### src/rtl/sim_pkg.sv
// sim_pkg: shared widths, pipeline stage records and the absolute-difference helper for sim_arbiter.
// Contents:
//   SIM_W       operand/result width (8)
//   SIM_LAT     accept-to-response latency in cycles (3)
//   SIM_STAT_W  grant counter width (16)
//   SIM_IDW_MAX ID field width in the stage records, wide enough for NREQ up to 8
//   sim_s1_t    stage 1 record: valid, id, op1, op2
//   sim_s2_t    stage 2 record: valid, id, d
package sim_pkg;
    localparam int SIM_W       = 8;
    localparam int SIM_LAT     = 3;
    localparam int SIM_STAT_W  = 16;
    localparam int SIM_IDW_MAX = 3;

    typedef struct packed {
        logic                   valid;
        logic [SIM_IDW_MAX-1:0] id;
        logic [SIM_W-1:0]       op1;
        logic [SIM_W-1:0]       op2;
    } sim_s1_t;

    typedef struct packed {
        logic                   valid;
        logic [SIM_IDW_MAX-1:0] id;
        logic [SIM_W-1:0]       d;
    } sim_s2_t;

    // Subtracts the smaller operand from the larger one, so the result never wraps.
    function automatic logic [SIM_W-1:0] sim_absdiff(input logic [SIM_W-1:0] a, input logic [SIM_W-1:0] b);
        return (a > b) ? a - b : b - a;
    endfunction
endpackage

### src/rtl/sim_arbiter_rr_pick.sv
// rr_pick: combinational round-robin picker; grants the first valid requester at or after ptr.
// Ports:
//   req    in  NREQ  per-requester request
//   ptr    in  IDW   requester with highest priority this cycle
//   en     in  1     grant enable; low forces gnt to zero
//   gnt    out NREQ  one-hot grant (zero when disabled or idle)
//   gnt_id out IDW   encoded grant (0 when gnt is zero)
module rr_pick #(
    parameter int NREQ = 4,
    parameter int IDW  = $clog2(NREQ)
) (
    input  logic [NREQ-1:0] req,
    input  logic [IDW-1:0]  ptr,
    input  logic            en,
    output logic [NREQ-1:0] gnt,
    output logic [IDW-1:0]  gnt_id
);
    logic [IDW-1:0] w_idx;

    // Scanning from the far end down lets the requester closest to ptr win last.
    always_comb begin
        gnt_id = '0;
        w_idx  = '0;
        for (int i = NREQ - 1; i >= 0; i--) begin
            w_idx = IDW'((int'(ptr) + i) % NREQ);
            if (req[w_idx]) gnt_id = w_idx;
        end
        gnt = (en && |req) ? {{(NREQ-1){1'b0}}, 1'b1} << gnt_id : '0;
    end
endmodule

### src/rtl/sim_arbiter.sv
// sim_arbiter: round-robin arbiter feeding a 3-stage similarity pipeline (res = 255 - |op1 - op2|).
// Optional feature macro: SIM_ARB_STATS_EN adds stat_clr/stat_cnt per-requester grant counters.
// Ports:
//   clk        in  1        clock, rising edge
//   rst        in  1        asynchronous active-low reset
//   en         in  1        grant enable; low blocks new grants while the pipeline drains
//   req_valid  in  NREQ     per-requester request
//   req_ready  out NREQ     one-hot grant; transfer when valid & ready
//   req_op1    in  NREQ*W   operand 1, requester i at [i*W +: W]
//   req_op2    in  NREQ*W   operand 2, same packing
//   stat_clr   in  1        clear all grant counters (SIM_ARB_STATS_EN only)
//   stat_cnt   out NREQ*16  saturating grant counters (SIM_ARB_STATS_EN only)
//   rsp_valid  out 1        one-cycle pulse per accepted op, 3 cycles after transfer
//   rsp_id     out IDW      requester ID of the result
//   rsp_res    out W        255 - |op1 - op2|
module sim_arbiter
    import sim_pkg::*;
#(
    parameter int NREQ = 4,
    parameter int W    = SIM_W,
    parameter int IDW  = $clog2(NREQ)
) (
    input  logic                       clk,
    input  logic                       rst,
    input  logic                       en,
    input  logic [NREQ-1:0]            req_valid,
    output logic [NREQ-1:0]            req_ready,
    input  logic [NREQ*W-1:0]          req_op1,
    input  logic [NREQ*W-1:0]          req_op2,
`ifdef SIM_ARB_STATS_EN
    input  logic                       stat_clr,
    output logic [NREQ*SIM_STAT_W-1:0] stat_cnt,
`endif
    output logic                       rsp_valid,
    output logic [IDW-1:0]             rsp_id,
    output logic [W-1:0]               rsp_res
);
    logic [IDW-1:0]  r_ptr;
    logic [IDW-1:0]  w_gnt_id;
    logic [IDW-1:0]  w_ptr_nxt;
    logic [NREQ-1:0] w_gnt;
    logic            w_xfer;
    sim_s1_t         r_s1;
    sim_s2_t         r_s2;
    logic            r_rsp_valid;
    logic [IDW-1:0]  r_rsp_id;
    logic [W-1:0]    r_rsp_res;

    // Gating en with the reset keeps req_ready low for the whole reset window.
    rr_pick #(.NREQ(NREQ), .IDW(IDW)) u_pick (
        .req    (req_valid),
        .ptr    (r_ptr),
        .en     (en & rst),
        .gnt    (w_gnt),
        .gnt_id (w_gnt_id)
    );

    assign req_ready = w_gnt;
    assign w_xfer    = |w_gnt;
    assign w_ptr_nxt = (w_gnt_id == IDW'(NREQ - 1)) ? '0 : w_gnt_id + 1'b1;
    assign rsp_valid = r_rsp_valid;
    assign rsp_id    = r_rsp_id;
    assign rsp_res   = r_rsp_res;

    always_ff @(posedge clk or negedge rst) begin
        if (!rst) begin
            r_ptr       <= '0;
            r_s1        <= '0;
            r_s2        <= '0;
            r_rsp_valid <= 1'b0;
            r_rsp_id    <= '0;
            r_rsp_res   <= '0;
        end else begin
            if (w_xfer) r_ptr <= w_ptr_nxt;
            r_s1        <= '{valid: w_xfer, id: SIM_IDW_MAX'(w_gnt_id),
                             op1: req_op1[w_gnt_id*W +: W], op2: req_op2[w_gnt_id*W +: W]};
            r_s2        <= '{valid: r_s1.valid, id: r_s1.id, d: sim_absdiff(r_s1.op1, r_s1.op2)};
            r_rsp_valid <= r_s2.valid;
            // Result fields hold across bubbles; 255 - d is just the bitwise complement.
            if (r_s2.valid) begin
                r_rsp_id  <= r_s2.id[IDW-1:0];
                r_rsp_res <= ~r_s2.d;
            end
        end
    end

`ifdef SIM_ARB_STATS_EN
    logic [NREQ-1:0][SIM_STAT_W-1:0] r_cnt;

    // Clear wins over a same-cycle increment; counters stick at all-ones.
    always_ff @(posedge clk or negedge rst) begin
        if (!rst) r_cnt <= '0;
        else begin
            for (int i = 0; i < NREQ; i++) begin
                if (stat_clr) r_cnt[i] <= '0;
                else if (w_gnt[i] && r_cnt[i] != '1) r_cnt[i] <= r_cnt[i] + 1'b1;
            end
        end
    end

    assign stat_cnt = r_cnt;
`endif
endmodule

### config.mk
export PLATFORM = ihp-sg13g2
export DESIGN_NAME = sim_arbiter
export DESIGN_NICKNAME = d
export VERILOG_FILES = /design/src/rtl/sim_pkg.sv /design/src/rtl/sim_arbiter_rr_pick.sv /design/src/rtl/sim_arbiter.sv
export SDC_FILE = /design/constraint.sdc
export NUM_CORES = 1
export LEC_CHECK = 0
export ABC_AREA = 0
export BUFFER_PORTS_ARGS = -buffer_cell sg13g2_buf_2
export CORE_MARGIN = 25
export CORE_UTILIZATION = 42
export DETAILED_ROUTE_END_ITERATION = 8
export GPL_ROUTABILITY_DRIVEN = 0
export GPL_TIMING_DRIVEN = 0
export HOLD_SLACK_MARGIN = 0.1
export PLACE_DENSITY = 0.77
export SETUP_SLACK_MARGIN = 0.2
export SLEW_MARGIN = 25
export SYNTH_ARGS = -nofsm -noshare
export SYNTH_HDL_FRONTEND = slang
export SYNTH_SLANG_ARGS = --single-unit
### constraint.sdc
create_clock -name clk -period 2.56 [get_ports clk]
set_input_delay 0.256 -clock clk [delete_from_list [all_inputs] [get_ports clk]]
set_output_delay 0.256 -clock clk [all_outputs]
set_load 0.005 [all_outputs]
==> summary.md, run 1 <==
| Metric | Value |
|---|---|
| Clock sinks | 43 |
| Area contributors post-synth | dfrbpq_1, mux4_1, mux2_1 |
| Final slew viol count | 0 |
| Share of the synthesized area in the top cell type | 46.4% |
| Pleak | around 0.34 uW |
| Status | finished, final reports clean |
| Worst Clk Skew | 5.44 ps |
| Synth-to-Final Area Change | 22.4% |
| Core Region | 10,500 um2 |
| FF-to-FF Start | r_ptr[1]$_DFFE_PN0P_ |
| CTS Buf Count | 9 |
| HP Start | r_s1[16]$_DFF_PN0_ |
| Routed WL per cell | 28.0 um |
| Final non-filler cell total | 352 |
| Most frequent cells after synthesis | dfrbpq_1, inv_1, a21oi_1 |
| Final setup margin | 821 ps |
| Max VDD drop | about 0.0058 V |
| Clock Tree Buf Depth | 2 |
| DRT Wirelength | around 10 mm |
| Setup Buffers After CTS | 0 |
| Share of layout cells above drive strength 1 | between 20 and 30% |
| Final setup fails | 0 |
| Die span in x | 154 um |
| Part of the Yosys area used for sequential elements | 46.4% |
| Fin crit period | 1740 ps |
| Fmax | 575 MHz |
| Initial core utilization | 43.1% |
| Die Ht | 154 um |
| # rows | 27 |
| Launch point of the worst path | r_ptr[1]$_DFFE_PN0P_ |
| Total gr overflow | 0 |
| Type of destination of the critical path | output port |
| Post-DRT Antenna Nets | 0 |
| R2R depth | 8 |
| N_taps | 0 |
| Port bufs | 85 |
| Tot GR Track Use | 5.60% |
| DRT Pass-1 Iters | 4 |
| Crit path DAT | 1480 ps |
| Fillers | 593 |
| TNS Setup | 0 ps |
| Drt drc | 0 |
| Root buffer cell | buf_4 |
| Pin count of the biggest net entering global routing | 9 |
| Mapped Nets | 312 |
| Worst-path clk slew | 40 ps |
| Area leader, netlist | dfrbpq_1 |
| PD cells | about 470 nW/um2 |
| Unrepaired setup endpoints after global routing | false |
| CP Launch Type | register |
| Slew headroom | a little under nine tenths |
| CTS tree | done |
| Count leader, synth | dfrbpq_1 |
| Number of I/O pins | 86 |
| Mapped cell area | approximately 4500 um2 |
| Hold/Removal Path Class | reg2reg |
| Final period utilization | 67.9% |
| Antenna violations before repair | 0 |
| Worst-Skew Late Latency | roughly 230 ps |
| Die area | 23,700 um2 |
| DR vias/cell | between 6 and 7 |
| Critical setup path kind | reg2out |
| Placed Cells | 338 |
| H-tree levels | 3 |
| Initial DRC Count | approximately 110 |
| Max-fanout violation count | 0 |
| Dominant register cell in the synthesized netlist | dfrbpq_1 |
| Hold buffers post-CTS | 0 |
| Cts repair resizes | 0 |
| Syn avg cell area | 18.8 um2 |
| Pre-CTS setup slack | 784 ps |
| Fin. Hold Viols | 0 |
| # nets final | 420 |
| Worst EP required | between 2000 and 2500 ps |
| FF+latch count, synth | 43 |
| Global-route wire length before repair | 14.5 mm |
| Hold depth | 0 |
| YS warnings | 1 |
| Vias in the first global route | 2,181 |
| Cell count after synthesis | 241 |
| Tightest Pin Transition | 364 ps |
| Unique cell type count in the Yosys netlist | 34 |
| Number of diodes | 0 |
| Via count | 2,142 |
| CP max FO | 8 |
| DP HPWL | 8.04 mm |
| Number of max-cap violations | 0 |
-- worst max-delay path: stages (launching register included) --
cell and delay [ps]:
dfrbpq_1 230, and2_1 120, o21ai_1 60, a21o_1 120, o21ai_1 50, buf_1 130
buf_1 270, inv_1 110, nor2_1 70, buf_2 90
-- routing by layer --
layer,track usage [%],vias up,wire [um]
Metal5,0,-,0
Metal4,0.0384,0,246
Metal3,8.76,46,4160
Metal2,14.2,956,5440
Metal1,-,1140,-
-- flip-flops by register name, indices dropped and copies added, names as in the netlist --
name and cells:
r_s1 19, r_s2 11, rsp_res 8, r_ptr 2, rsp_id 2, rsp_valid 1
-- layout make-up --
type | instances | area (um2) | area share [%]
multi-input cells | 170 | 2270 | 40.8
flip-flops and latches | 43 | 2110 | 37.9
repair buffers | 97 | 858 | 15.5
clock buffers | 9 | 131 | 2.35
inverters | 23 | 125 | 2.25
plain buffers | 5 | 39.9 | 0.719
clock inverters | 5 | 27.2 | 0.490
-- where the power goes --
part           switching [uW]  internal (uW)
clock                     146            135
sequential                104           1230
combinational             473            504
-- layout by cell type (no fill, tap or decap), drive strengths merged --
master | netlist | routed
buf | 5 | 111
dfrbpq | 43 | 43
inv | 23 | 28
a21oi | 22 | 22
nor2 | 19 | 19
o21ai | 17 | 17
mux4 | 16 | 16
nand2 | 14 | 14
mux2 | 12 | 12
nand2b | 9 | 9
xor2 | 9 | 9
a221oi | 6 | 6
nand3 | 6 | 6
xnor2 | 5 | 5
nor3 | 5 | 5
nor2b | 5 | 5
a21o | 4 | 4
or4 | 4 | 4
nor4 | 3 | 3
nand4 | 3 | 3
and2 | 2 | 2
or2 | 2 | 2
and4 | 2 | 2
or3 | 2 | 2
and3 | 1 | 1
a22oi | 1 | 1
nand3b | 1 | 1
-- final timing paths --
path,slack (ps),to
worst min register to register,190,r_s2[8]$_DFF_PN0_
worst max-delay path,820,req_ready[1]
worst min-delay path,190,r_s2[8]$_DFF_PN0_
worst max register to register,870,r_s1[6]$_DFF_PN0_
min in group asynchronous,400,rsp_valid$_DFF_PN0_
max in group asynchronous,1650,r_s2[11]$_DFF_PN0_
-- cells by family after synthesis --
group / count (synthesis) / share of synthesized area [%]
AND/OR/NAND/NOR: 78 / 16.0
buffers and inverters: 28 / 3.64
flip-flops: 43 / 46.4
AO/OA/AOI/OAI: 50 / 11.2
multiplexers: 28 / 18.3
XOR/XNOR: 14 / 4.48
-- stage by stage --
step                power, uW  cell area (um2)  hold slack (ps)  utilization (%)
floorplan                2040             4540              184                -
global placement         2270             5310              184             50.4
detailed placement       2320             5400              185             51.2
CTS                      2610             5550              195             52.7
global route             2760             5550              204             52.7
finish                   2590             5550              194             52.7
No activity file was read; power rests on OpenSTA's default activity.
==> inputs of run 2 (changes only) <==
==> constraint.sdc (replaced) <==
create_clock -name clk -period 1.8 [get_ports clk]
set_input_delay 0.18 -clock clk [delete_from_list [all_inputs] [get_ports clk]]
set_output_delay 0.18 -clock clk [all_outputs]
set_load 0.005 [all_outputs]
==> run 2 against run 1 <==
Combinational power increased by 54%. Sequential power increased by 43%. Sequential cell count stayed put. Critical endpoint is now r_s2[5]$_DFF_PN0_. Largest cell class unchanged. Highest routed layer is now Metal5.
==> summary.md, run 2 (same netlist as run 1, synthesis figures left out) <==
| Metric | Value |
|---|---|
| Status | finished, final reports clean |
| H-tree levels | 3 |
| Root buffer cell | buf_4 |
| Tightest Pin Transition | 280 ps |
| CTS tree | done |
| DR vias/cell | 6.01 |
| DRT Pass-1 Iters | 4 |
| CP Launch Type | register |
| Util after Layout | 54.2% |
| Final slew viol count | 0 |
| Reg power frac | 50.1% |
| Fin. Hold Viols | 0 |
| Core Region | 10,500 um2 |
| Worst-path clk slew | 50 ps |
| CP max FO | 7 |
| Max reg flops | 19 |
| HP Start | en |
| Placed Cells | around 340 |
| Final period utilization | between 80% and 90% |
| Routed WL per cell | 27.5 um |
| Switching Share | 28.1% |
| Worst EP required | 1900 ps |
| Switching power | about 1100 uW |
| Max VDD drop | 0.00446 V |
| Share of layout cells above drive strength 1 | between 30 and 40% |
| Synth-to-Final Area Change | 25.9% |
| PD cells | 666 nW/um2 |
| # nets final | 437 |
| Fmax | 651 MHz |
| Die span in x | between 150 and 200 um |
| Commonest cells after routing, fill and taps aside | buf_2, dfrbpq_1, inv_1, buf_1, a21oi_1 |
| Via count | 2,219 |
| Slew headroom | 88.8% |
| Port bufs | 85 |
| Worst Clk Skew | 6.10 ps |
| Total gr overflow | 0 |
| CTS Buf Count | 9 |
| Clk pwr share | 10.5% |
| TNS Setup | 0 ps |
| Final Hold Slack | about 170 ps |
| Pin count of the biggest net entering global routing | 9 |
| Pre-CTS setup slack | 100 ps |
| Final non-filler cell total | 369 |
| Hold/Removal Path Class | in2reg |
| Antenna violations before repair | 0 |
| Post-DRT Antenna Nets | 0 |
| Pleak | between 0.3 and 0.4 uW |
| DRT Wirelength | a little over 10 mm |
| Crit path DAT | 1640 ps |
| Clock sinks | 43 |
| Number of I/O pins | 86 |
| Type of destination of the critical path | register |
| Clock Tree Buf Depth | 2 |
| Fin crit period | ~1500 ps |
| Die area | ~24,000 um2 |
| Gate power share | 39.4% |
| Number of max-cap violations | 0 |
| Unrepaired setup endpoints after global routing | false |
| Final setup margin | around 260 ps |
| Global-route wire length before repair | 14.7 mm |
| DP HPWL | approximately 8.0 mm |
| FF-to-FF Start | r_s1[12]$_DFF_PN0_ |
| Die Ht | 154 um |
| Worst-Skew Late Latency | 230 ps |
| Number of diodes | 0 |
| # rows | 27 |
| Initial DRC Count | 168 |
| Final setup fails | 0 |
| Max-fanout violation count | 0 |
| N_taps | 0 |
| Internal power | 2730 uW |
| Initial core utilization | 43.1% |
| Launch point of the worst path | r_s1[12]$_DFF_PN0_ |
| Top reg by flops | r_s1 |
| Vias in the first global route | 2,192 |
| Tot GR Track Use | 5.63% |
| Drt drc | 0 |
| Critical setup path kind | reg2reg |
| Commonest non-fill, non-tap cell in the layout | buf_2 |
| Hold buffers post-CTS | 0 |
==> run 2: cell count changes in the layout (fill, tap and decap cells not counted) <==
cell,delta
inv_2,+1
buf_2,+2
buf_4,+3
dfrbpq_1,-4
buf_1,+12
dfrbpq_2,+4
inv_1,-1
==> run 2: critical path: stages, from the launching register on <==
cell      delay [ps]
dfrbpq_1         260
xor2_1           170
or4_1            190
o21ai_1          220
nor3_2           110
nor2_2           120
mux2_2           220
xor2_1           110
==> run 2: per-layer routing <==
metal / GRT usage (%) / up-vias / routed length, um
Metal5: 0 / - / 7
Metal4: 0.0192 / 2 / 429
Metal1: - / 1174 / -
Metal3: 8.82 / 55 / 4250
Metal2: 14.3 / 988 / 5460
==> run 2: metrics by stage <==
step           area [um2]  power [uW]
2_1_floorplan        4540        2910
3_3_place_gp         5310        3230
3_5_place_dp         5400        3300
4_1_cts              5570        3720
5_1_grt              5710        4050
6_report             5710        3810
==> run 2: final timing paths <==
check / to / slack, ps / depth (start not counted)
setup reg to reg: r_s2[5]$_DFF_PN0_ / 260 / 7
hold reg to reg: r_s2[8]$_DFF_PN0_ / 200 / 0
min in group asynchronous: rsp_valid$_DFF_PN0_ / 330 / 2
max in group asynchronous: r_s2[11]$_DFF_PN0_ / 960 / 4
setup / recovery: r_s2[5]$_DFF_PN0_ / 260 / 7
hold / removal: r_s1[19]$_DFF_PN0_ / 170 / 3
==> run 2: power groups by stage <==
stage / sequential (uW) / combinational (uW) / clock [uW]
2_1_floorplan: 1890 / 1020 / 0
3_3_place_gp: 1910 / 1320 / 0
3_5_place_dp: 1910 / 1380 / 0
4_1_cts: 1900 / 1400 / 419
5_1_grt: 1940 / 1650 / 460
6_report: 1910 / 1500 / 399
==> run 2: repair_timing <==
| item | in CTS | in global routing |
|---|---|---|
| resized for setup | 3 | 10 |
| setup endpoints to repair | 11 | 9 |
| gates cloned | 0 | 0 |
| setup buffers | 1 | 16 |
| pin swaps | 1 | 6 |
==> run 2: area by class of cell <==
type                       count  area, um2
clock buffer                   9        131
timing repair buffer         114       1000
sequential                    43       2110
clock inverter                 5       27.2
fill                         583       4820
inverter                      23        127
buffer                         5       47.2
multi-input combinational    170       2270
==> inputs of run 3 (changes only) <==
--- a/config.mk
+++ b/config.mk
@@ -13,9 +13,10 @@
 export GPL_ROUTABILITY_DRIVEN = 0
 export GPL_TIMING_DRIVEN = 0
 export HOLD_SLACK_MARGIN = 0.1
-export PLACE_DENSITY = 0.77
+export PLACE_DENSITY = 0.78
 export SETUP_SLACK_MARGIN = 0.2
 export SLEW_MARGIN = 25
 export SYNTH_ARGS = -nofsm -noshare
 export SYNTH_HDL_FRONTEND = slang
+export SYNTH_HIERARCHICAL = 1
 export SYNTH_SLANG_ARGS = --single-unit
==> run 3 against run 2 <==
Cell area is 5.6% lower. Sequential power is 12% higher. Global-route usage fell by 0.56 points. Largest cell class is now sequential cells.
==> summary.md, run 3 <==
| Metric | Value |
|---|---|
| Status | finished, final reports clean |
| Root buffer cell | buf_4 |
| HP Start | r_s1[16]$_DFF_PN0_ |
| Dominant register cell in the synthesized netlist | dfrbpq_1 |
| Hold depth | 0 |
| Post-DRT Antenna Nets | 0 |
| Port bufs | 85 |
| YS warnings | 4 |
| CP Launch Type | register |
| Die span in x | approximately 150 um |
| Initial DRC Count | 106 |
| Worst path slowest cell | dfrbpq_1 |
| Critical setup path kind | reg2reg |
| # nets final | 395 |
| Final period utilization | 82.5% |
| DRT Pass-1 Iters | 4 |
| CP max FO | 7 |
| Mapped cell area | about 4300 um2 |
| Die Ht | 152 um |
| Slew headroom | 81.3% |
| Commonest cells after routing, fill and taps aside | buf_2, dfrbpq_1, inv_1 |
| Endpoint, Worst Hold | r_s2[8]$_DFF_PN0_ |
| Clock sinks | 43 |
| Fin. Hold Viols | 0 |
| Type of destination of the critical path | register |
| DR vias/cell | 5.88 |
| Worst-path clk slew | 40 ps |
| Max reg flops | 19 |
| Tightest Pin Transition | about 470 ps |
| Count leader, synth | dfrbpq_1 |
| Hold buffers post-CTS | 0 |
| Placed Cells | 311 |
| Number of diodes | 0 |
| Core Region | 9910 um2 |
| Top reg by flops | r_s1 |
| Final slew viol count | 0 |
| Routed WL per cell | about 27 um |
| Number of I/O pins | 86 |
| Part of the Yosys area used for sequential elements | just under 50% |
| Final non-filler cell total | roughly 330 |
| Max VDD drop | between 0.006 and 0.007 V |
| Worst Clk Skew | between 4 and 5 ps |
| Worst path top cell family by delay | compound AO/OA/AOI/OAI gates |
| Cell count after synthesis | 215 |
| Fmax | slightly below 700 MHz |
| Vias in the first global route | approximately 2,000 |
| CTS tree | done |
| Syn avg cell area | 20.2 um2 |
| DRT Wirelength | 8.73 mm |
| Critical-path cell list | nand3b_1, and3_1, a221oi_1, a21o_2, nand2_2, mux2_1, a21o_1 |
| Worst EP required | ~1900 ps |
| Util after Layout | 54.4% |
| Global-route wire length before repair | 13.0 mm |
| Number of max-cap violations | 0 |
| Mapped Nets | ~290 |
| FF-to-FF Start | r_s1[1]$_DFF_PN0_ |
| Via count | 1,924 |
| N_taps | 0 |
| # rows | 26 |
| Max-fanout violation count | 0 |
| Antenna violations before repair | 0 |
| H-tree levels | 3 |
| Unique cell type count in the Yosys netlist | 31 |
| Final Hold Slack | 193 ps |
| Total gr overflow | 0 |
| Initial core utilization | 43.8% |
| Worst stage delay on the critical path | 250 ps |
| Commonest non-fill, non-tap cell in the layout | buf_2 |
| Clock Tree Buf Depth | 2 |
| Tot GR Track Use | 5.07% |
| Area contributors post-synth | dfrbpq_1, mux4_1, mux2_1 |
| Worst-Skew Late Latency | ~220 ps |
| Most frequent cells after synthesis | dfrbpq_1, inv_1, mux4_1 |
| Synth-to-Final Area Change | 24.2% |
| Fin crit period | between 1000 and 1500 ps |
| Fillers | 565 |
| R2R depth | 7 |
| FF+latch count, synth | 43 |
| CTS Buf Count | 9 |
| DP HPWL | 7.41 mm |
| Die area | about 23,000 um2 |
| Area leader, netlist | dfrbpq_1 |
| Hold/Removal Path Class | reg2reg |
| Drt drc | 0 |
| Share of the synthesized area in the top cell type | between 40% and 50% |
| Footprint of the multi-input gates | 2100 um2 |
| Register Area | 2110 um2 |
| PD cells | 805 nW/um2 |
| Final setup fails | 0 |
| Crit path DAT | 1590 ps |
| Unrepaired setup endpoints after global routing | false |
| CP bufs+invs | 0 |
| Pin count of the biggest net entering global routing | 9 |
| R2R Path End | r_s2[7]$_DFF_PN0_ |
| Share of layout cells above drive strength 1 | 32.7% |
| Flop2flop setup slack | 310 ps |
| Pleak | 0.312 uW |
run 3: final cells by class:
class | count | area share, %
multi-input combinational | 150 | 39.0
inverter | 17 | 1.75
clock inverter | 5 | 0.505
timing repair buffer | 98 | 16.5
buffer | 5 | 0.774
clock buffer | 9 | 2.42
sequential | 43 | 39.1
run 3: worst reg2reg max path: stages, from the launching register on:
cell and delay [ps]:
dfrbpq_1 250, nand3b_1 180, and3_1 130, a221oi_1 240, a21o_2 200, nand2_2 90, mux2_1 180, a21o_1 110
run 3: cells by family after synthesis:
logic type / after synthesis / synth area share (%)
buf+inv: 22 / 3.05
mux: 28 / 19.1
simple gates: 66 / 14.4
flops: 43 / 48.5
xor+xnor: 16 / 5.35
compound gates: 40 / 9.57
run 3: per-layer routing:
layer / routed length (um) / GRT usage [%]
Metal5: 0 / 0
Metal4: 147 / 0
Metal3: 4050 / 8.45
Metal2: 4530 / 12.2
run 3: worst max path at each step:
stage          slack, ps  cells after the start                  from           endpoint
2_1_floorplan        250                      7  r_ptr[1]$_DFFE_PN0P_  r_s1[0]$_DFF_PN0_
3_3_place_gp          70                      8          req_valid[2]  r_s1[0]$_DFF_PN0_
3_5_place_dp        -300                     10          req_valid[2]  r_s1[6]$_DFF_PN0_
4_1_cts              220                      7  r_ptr[1]$_DFFE_PN0P_  r_s1[6]$_DFF_PN0_
5_1_grt              230                      7     r_s1[1]$_DFF_PN0_  r_s2[7]$_DFF_PN0_
6_report             310                      7     r_s1[1]$_DFF_PN0_  r_s2[7]$_DFF_PN0_
run 3: power by group:
| part | internal, uW | total [uW] | switching, uW |
|---|---|---|---|
| Clock | 192 | 386 | 194 |
| Combinational | 1050 | 1820 | 775 |
| Sequential | 1940 | 2130 | 196 |
| Total | 3180 | 4340 | 1160 |
run 3: what timing repair did:
item,CTS,global route
pin swaps,0,2
setup buffers,0,2
setup endpoints to repair,9,12
gates resized for setup,5,3
run 3: stage by stage:
stage	setup WS, ps	area, um2	total power, uW	setup TNS [ps]
finish	315	5390	4340	0
detailed placement	-300	5190	3940	-2360
floorplan	252	4340	3510	0
global route	229	5390	4620	0
global placement	65.9	5110	3880	0
CTS	217	5370	4340	0
